===== src/rtl/control_sequencer.sv =====
// -----------------------------------------------------------------------------
// control_sequencer
// Instruction fetch / execute / memory FSM. Owns the program counter and the
// instruction register and issues the datapath control word each cycle.
// The control word is decoded combinationally from the current state and IR.
//
// Ports:
//   clock_50   : system clock, rising edge
//   clear      : asynchronous reset, active-low
//   run        : level enable, a FETCH only proceeds while high
//   mem_data   : instruction/data word from memory (combinational read)
//   PS         : datapath status, 1 = F is zero
//   Cout       : datapath carry out
//   PC         : instruction address
//   IR_L       : instruction-load strobe
//   WR         : register-file write enable
//   DA/AA/BA   : destination / A / B register addresses
//   FS, Cin, k : function select, ALU carry in, constant operand
//   MA         : 1 = memory address from datapath A bus, 0 = from PC
//   MD         : 1 = register write data from memory
//   MW         : memory write strobe
//   carry_flag : Cout captured on the last ALU reg-reg write
//   halted     : high in HALT state
// -----------------------------------------------------------------------------
module control_sequencer #(
   parameter int         PC_W     = 16,
   parameter logic [4:0] FS_PASSA = 5'b00000,
   parameter logic [4:0] FS_LOADK = 5'b01111
) (
   input  logic            clock_50,
   input  logic            clear,
   input  logic            run,
   input  logic [15:0]     mem_data,
   input  logic            PS,
   input  logic            Cout,
   output logic [PC_W-1:0] PC,
   output logic            IR_L,
   output logic            WR,
   output logic [2:0]      DA,
   output logic [2:0]      AA,
   output logic [2:0]      BA,
   output logic [4:0]      FS,
   output logic            Cin,
   output logic [15:0]     k,
   output logic            MA,
   output logic            MD,
   output logic            MW,
   output logic            carry_flag,
   output logic            halted
);

   typedef enum logic [1:0] {
      ST_FETCH = 2'b00,
      ST_EXEC  = 2'b01,
      ST_MEM   = 2'b10,
      ST_HALT  = 2'b11
   } state_t;

   localparam logic [4:0] OP_LD   = 5'b10000;
   localparam logic [4:0] OP_ST   = 5'b10001;
   localparam logic [4:0] OP_LDI  = 5'b10010;
   localparam logic [4:0] OP_BZ   = 5'b10011;
   localparam logic [4:0] OP_BR   = 5'b10100;
   localparam logic [4:0] OP_HALT = 5'b11111;

   state_t          state_r;
   logic [PC_W-1:0] pc_r;
   logic [15:0]     ir_r;
   logic            carry_flag_r;

   logic [4:0]      op_s;
   logic [15:0]     ksx_s;
   logic [PC_W-1:0] off6_s;

   assign op_s   = ir_r[15:11];
   assign ksx_s  = {{11{ir_r[4]}}, ir_r[4:0]};
   // Branch offset is split around the AA field: {IR[10:8], IR[4:2]}.
   assign off6_s = {{(PC_W-6){ir_r[10]}}, ir_r[10:8], ir_r[4:2]};

   assign PC         = pc_r;
   assign carry_flag = carry_flag_r;

   // State, PC, IR and carry flag sequencing.
   always_ff @(posedge clock_50 or negedge clear) begin
      if (!clear) begin
         state_r      <= ST_FETCH;
         pc_r         <= {PC_W{1'b0}};
         ir_r         <= 16'h0000;
         carry_flag_r <= 1'b0;
      end else begin
         case (state_r)
            ST_FETCH: begin
               if (run) begin
                  ir_r    <= mem_data;
                  pc_r    <= pc_r + {{(PC_W-1){1'b0}}, 1'b1};
                  state_r <= ST_EXEC;
               end else begin
                  state_r <= ST_FETCH;
               end
            end
            ST_EXEC: begin
               if (!op_s[4]) begin
                  carry_flag_r <= Cout;
                  state_r      <= ST_FETCH;
               end else begin
                  case (op_s)
                     OP_LD, OP_ST: state_r <= ST_MEM;
                     OP_BZ: begin
                        // PC already points past the branch; wraps mod 2^PC_W.
                        if (PS) begin
                           pc_r <= pc_r + off6_s;
                        end else begin
                           pc_r <= pc_r;
                        end
                        state_r <= ST_FETCH;
                     end
                     OP_BR: begin
                        pc_r    <= pc_r + off6_s;
                        state_r <= ST_FETCH;
                     end
                     OP_HALT: state_r <= ST_HALT;
                     default: state_r <= ST_FETCH;
                  endcase
               end
            end
            ST_MEM:  state_r <= ST_FETCH;
            ST_HALT: state_r <= ST_HALT;
            default: state_r <= ST_FETCH;
         endcase
      end
   end

   // Control-word decode from state and IR.
   always_comb begin
      IR_L   = 1'b0;
      WR     = 1'b0;
      DA     = 3'd0;
      AA     = 3'd0;
      BA     = 3'd0;
      FS     = 5'b00000;
      Cin    = 1'b0;
      k      = 16'h0000;
      MA     = 1'b0;
      MD     = 1'b0;
      MW     = 1'b0;
      halted = 1'b0;
      case (state_r)
         ST_FETCH: begin
            // Gated by clear so every strobe is low while reset is held.
            IR_L = run & clear;
         end
         ST_EXEC: begin
            DA = ir_r[10:8];
            AA = ir_r[7:5];
            BA = ir_r[4:2];
            if (!op_s[4]) begin
               FS  = op_s;
               Cin = ir_r[0];
               WR  = 1'b1;
            end else begin
               case (op_s)
                  OP_LD, OP_ST: MA = 1'b1;
                  OP_LDI: begin
                     FS = FS_LOADK;
                     k  = ksx_s;
                     WR = 1'b1;
                  end
                  OP_BZ:   FS = FS_PASSA;
                  default: FS = 5'b00000;
               endcase
            end
         end
         ST_MEM: begin
            DA = ir_r[10:8];
            AA = ir_r[7:5];
            BA = ir_r[4:2];
            MA = 1'b1;
            if (op_s == OP_LD) begin
               MD = 1'b1;
               WR = 1'b1;
            end else begin
               MW = 1'b1;
            end
         end
         ST_HALT: halted = 1'b1;
         default: halted = 1'b0;
      endcase
   end

endmodule

===== config.mk =====
export PLATFORM = asap7
export DESIGN_NAME = control_sequencer
export DESIGN_NICKNAME = d
export VERILOG_FILES = /design/src/rtl/control_sequencer.sv
export SDC_FILE = /design/constraint.sdc
export NUM_CORES = 1
export LEC_CHECK = 0
export BUFFER_PORTS_ARGS = -buffer_cell BUFx2_ASAP7_75t_R
export CAP_MARGIN = 10
export CORE_ASPECT_RATIO = 2
export CORE_MARGIN = 3
export CORE_UTILIZATION = 56
export CORNER = TC
export DETAILED_ROUTE_END_ITERATION = 8
export GPL_ROUTABILITY_DRIVEN = 0
export PLACE_DENSITY = 0.88
export SLEW_MARGIN = 10
export SYNTH_ARGS = -nofsm -noshare
export SYNTH_HDL_FRONTEND = slang
export SYNTH_SLANG_ARGS = --single-unit

===== constraint.sdc =====
# times in ps, capacitances in fF
create_clock -name clock_50 -period 880 [get_ports clock_50]
set_input_delay 44 -clock clock_50 [delete_from_list [all_inputs] [get_ports clock_50]]
set_output_delay 44 -clock clock_50 [all_outputs]
set_load 2 [all_outputs]

; ---- Yosys cells after proc, flatten, opt, wreduce, memory -nomap -nowiden
; Cells that the tools add are included.
[word_totals]
reg_bits = 35
input_bits = 21
output_inout_bits = 54
wordCells = 60
[classes]
addsub = 2
eq_ne = 13
n_mux = 32
n_bitwise = 2
reduce_logical = 7
[ops]
columns = cell, n
row1 = 16-bit 2-to-1 mux, 6
row2 = 16-bit case mux with 2 select lines, 2
row3 = 5-bit == test (second input constant), 6
row4 = 16-bit by 1-bit adder with 16-bit output (second input constant), 1
row5 = 16-bit adder, 1
row6 = 1-bit 2-to-1 mux, 13
row7 = 4-bit 2-to-1 mux, 3
row8 = 3-bit 2-to-1 mux, 3
row9 = 2-bit case mux with 4 select lines, 1
row10 = 5-bit AND reduction, 1
row11 = 2-bit == test (second input constant), 2
row12 = 2-bit inequality test (second input constant), 2
row13 = 1-bit case mux with 2 select lines, 2
row14 = 2-bit case mux with 2 select lines, 1
row15 = 2-bit AND reduction, 2
row16 = 2-bit OR reduction, 2
row17 = 3-bit by 1-bit inequality test with 1-bit output (second input constant), 1
row18 = 3-bit inequality test (second input constant), 1
row19 = 2-bit by 1-bit == test with 1-bit output (second input constant), 1
row20 = 2-bit logical NOT, 1
row21 = 2-bit 2-to-1 mux, 1
row22 = 2-bit nonzero test, 1
row23 = 1-bit bitwise AND, 1
row24 = 1-bit inverter, 1

; ---- Longest topological paths before layout
[logic_depth]
word_depth = 5
ltp_mapped = 12

; ---- Worst setup path before layout
; OpenSTA, ideal clock, no wires.
[synth_path]
path_kind = register to register
start = reg state_r[0]
end = reg pc_r[14] (netlist: PC[14])
t_arrival_ps = 388.7
required_time_ps = 851.7
setup_slack_ps = 463.0
stages_incl_launch_ff = 13
period_less_slack_ps = 417.0
cell_sequence = DFFASRHQNx1 INVx1 BUFx2 NAND2x1 NOR2x1 FAx1 AOI21x1 OA211x2 OAI22x1 AO21x1 OA211x2 AO21x1 XNOR2x1
[synth_via]
elab_chain_len = 3
word_cells_on_any_way = 9
cone_classes = eq/ne: 5 / mux: 1 / reduce/logical: 3
[synth_rtl]
columns = item, line
row1 = start: declaration, 66  ; state_t state_r;
row2 = start signal: assignment, 86  ; state_r <= ST_FETCH;
row3 = start signal: assignment, 96  ; state_r <= ST_EXEC;
row4 = start signal: assignment, 98  ; state_r <= ST_FETCH;
row5 = 2-bit by 1-bit == test with 1-bit output or 2-bit logical NOT (tied branches), 91  ; case (state_r)
row6 = 3-bit by 1-bit inequality test with 1-bit output (no source line) (tied with other cells), --
row7 = 5-bit AND reduction (no source line), --
row8 = end signal: assignment, 87  ; pc_r <= {PC_W{1'b0}};
row9 = end signal: assignment, 95  ; pc_r <= pc_r + {{(PC_W-1){1'b0}}, 1'b1};
row10 = end signal: assignment, 111  ; pc_r <= pc_r + off6_s;
row11 = end: declaration, 67  ; logic [PC_W-1:0] pc_r;
; Several ways; a longest one is shown, not always the timed one.
; A chain may end at the register's enable or synchronous reset.

; ---- Final worst setup path
; Ends and elaborated chain as after synthesis.

==> reports/metrics.cfg <==
[synth]
synthArstFlopShare_pct=100.0
yosysMostFrequentCell=DFFASRHQNx1
synth_cells=350
ys_top_cells_by_count=35 x DFFASRHQNx1, 33 x AO21x1, 33 x NOR2x1, 32 x BUFx2, 31 x INVx1
synth_top_area_cell=DFFASRHQNx1
synth_cell_types=41
syn_avg_cell_area_sq_um=0.1258
synth_area_sq_um=44.02
ys_ff_latch=35
synthTopCellsByArea=DFFASRHQNx1 30%, AO21x1 6.6%, NOR2x1 6.6%, BUFx2 5.3%, XNOR2x2 5.1%
ys_seq_area_share_pct=30.14
ys.warnings.count=1
synth_flop_cell=DFFASRHQNx1
synth_top_area_share_pct=30.14

[floorplan]
initial_utilization_pct=58.34
rows=45
core_sq_um=75.45
dieWidth_um=12.27
io_pins=75
die_h_um=18.54
die-area_sq_um=227.4

[worst_setup_path]
cp_data_required_time_ps=916
cp.arrival_ps=603
startpoint_type=register
path_max_fanout=22
endpoint_kind=register
crit_type=register to register

[cts]
cts_setup_buffers=0
cts_made_buffers=5
cts.hold.buffers_added=0
cts_max_path_buffers=2
cts_resized=0
cts.sink_count=35
htreeDepth=2
clk_latency_ps=56
cts_root_buf=BUFx4
clkTransAtPathRegs_ps=23
cts_tree=built

[routing]
vias_per_cell=6.731
vias=3480
dr_wl_m3_um=652
routed_wl_mm=1.148
routedWlPerCell_um=2.221
wl_m2_um=291
dr.first_iter.drc_count=106
wl_m4_um=150
drt_pass1_iterations=3
ant_nets=0
drc=0

[sta]
hold_ws_ps=5.529
maxSlewViolCount=0
slew_headroom_pct=46.15
finalSetupTns_ps=0
hold_viol=0
post-route-min-period_ps=567.1
worst_slew_pin_slew_ps=172.3
period_share_pct=64.44
rsz0062_at_grt=false
max_freq_mhz=1764
setup_viol_count_final=0
finClkSkew_ps=4.256

[worst_hold_path]
worst_hold_path_type=input port to register

[flow_run]
drv_cap=0

[final_layout]
fillers=413
drive_above_1_share_pct=38.64
multi_input_comb_area_sq_um=26.13
nNetsFinal=449
area_growth_pct=16.76
stdcell_count=517
final_util_pct=68.12
seqCellArea_sq_um=13.27
n_antenna_cell=0

[global_route]
grtUsagem4_pct=4.061
gr-total-overflow=0
busiest_layer=M3
grt_max_degree=37
grt_usage_pct=5.939
grtUsagem3_pct=14.20
grt_pass1_wl_mm=1.726
grtUsagem2_pct=8.171
grt_pass1_vias=3310

[power]
p_per_area_nw_per_um2=7630
peakVddDrop_uv=1411
p_leak_nw=37.48

[place]
port_buffers=73
placed_cells=510
dp_hpwl_um=950.8

[outcome]
status=finished clean

==> layout by cell type, fill, tap and decap left out, drive strengths merged, types with 2 or more instances in the layout <==
cell,n
DFFASRHQN,35
OAI21,7
OR4,12
AO31,4
XNOR2,16
AND3,17
OR3,7
OA31,3
NAND2,13
AO211,3
BUF,81
XOR2,2
NOR2,33
TIEHI,35
AND2,24
AND4,17
AO221,3
AOI21,5
OA211,9
OR2,9
INV,33
OA21,11
OAI22,2
OR5,4
AO21,33
==> per-layer routing <==
metal | share of wire [%] | vias to the layer above
M1 | - | 1305
M2 | 25 | 1914
M3 | 57 | 217
M4 | 13 | 44
M5 | 4.6 | 0
M6 | 0 | 0
M7 | 0 | -
==> state kept, by name (all words and copies together) (netlist names) <==
signal      count
PC             16
ir_r           16
state_r         2
carry_flag      1
==> cells by family (layout without fill, tap and decap cells) <==
group / Yosys count / in the layout / share of synthesized area, %
compound gates: 85 / 85 / 23.22
xor+xnor: 18 / 18 / 6.625
fa+ha+maj: 1 / 1 / 0.4637
buf+inv: 71 / 114 / 10.30
flops: 35 / 35 / 30.14
other cells: 2 / 36 / 0.1987
simple gates: 138 / 138 / 29.05
==> metrics by stage <==
step	worst slack, ps	power (mW)	instance area (sq um)
floorplan	463.0	0.3205	45.50
global placement	330.3	0.3544	50.51
CTS	322.9	0.3922	51.39
global route	296.6	0.4055	51.39
finish	312.9	0.3921	51.39
detailed placement	322.1	0.3577	50.51
==> final cells by class <==
| class | count | area share, % |
|---|---|---|
| tie | 36 | 3.064 |
| sequential | 35 | 25.82 |
| clock buffer | 7 | 1.730 |
| multi-input combinational | 242 | 50.84 |
| tap | 90 | 5.106 |
| timing repair buffer | 74 | 10.52 |
| inverter | 33 | 2.922 |
==> power breakdown <==
| part | total [mW] | leakage [nW] | internal, mW | switching, mW |
|---|---|---|---|---|
| Combinational | 0.230 | 30.1 | 0.114 | 0.115 |
| Sequential | 0.127 | 6.22 | 0.0791 | 0.0483 |
| Clock | 0.0350 | 1.14 | 0.0188 | 0.0162 |
==> worst max-delay path, cell delays in order, from the launching register on <==
cell and delay (ps):
DFFASRHQNx1 133, INVx1 96, NAND2x1 50, NOR2x1 24, FAx1 46, AOI21x1 16
OA211x2 35, OAI22x1 22, AO21x1 40, OA211x2 37, AO21x1 20, XNOR2x1 22
==> path summary, 6_finish.rpt <==
check / start / endpoint / slack [ps] / cells after the start
max: state_r[0]$_DFF_PN0_ / PC[14]$_DFFE_PN0P_ / 313 / 11
min: mem_data[13] / ir_r[13]$_DFFE_PN0P_ / 6 / 2
max reg2reg: state_r[0]$_DFF_PN0_ / PC[14]$_DFFE_PN0P_ / 313 / 11
min reg2reg: PC[14]$_DFFE_PN0P_ / PC[14]$_DFFE_PN0P_ / 66 / 1
max in group asynchronous: clear / PC[4]$_DFFE_PN0P_ / 829 / 1
min in group asynchronous: clear / PC[7]$_DFFE_PN0P_ / 11 / 1
No activity file was read; power rests on OpenSTA's default activity.
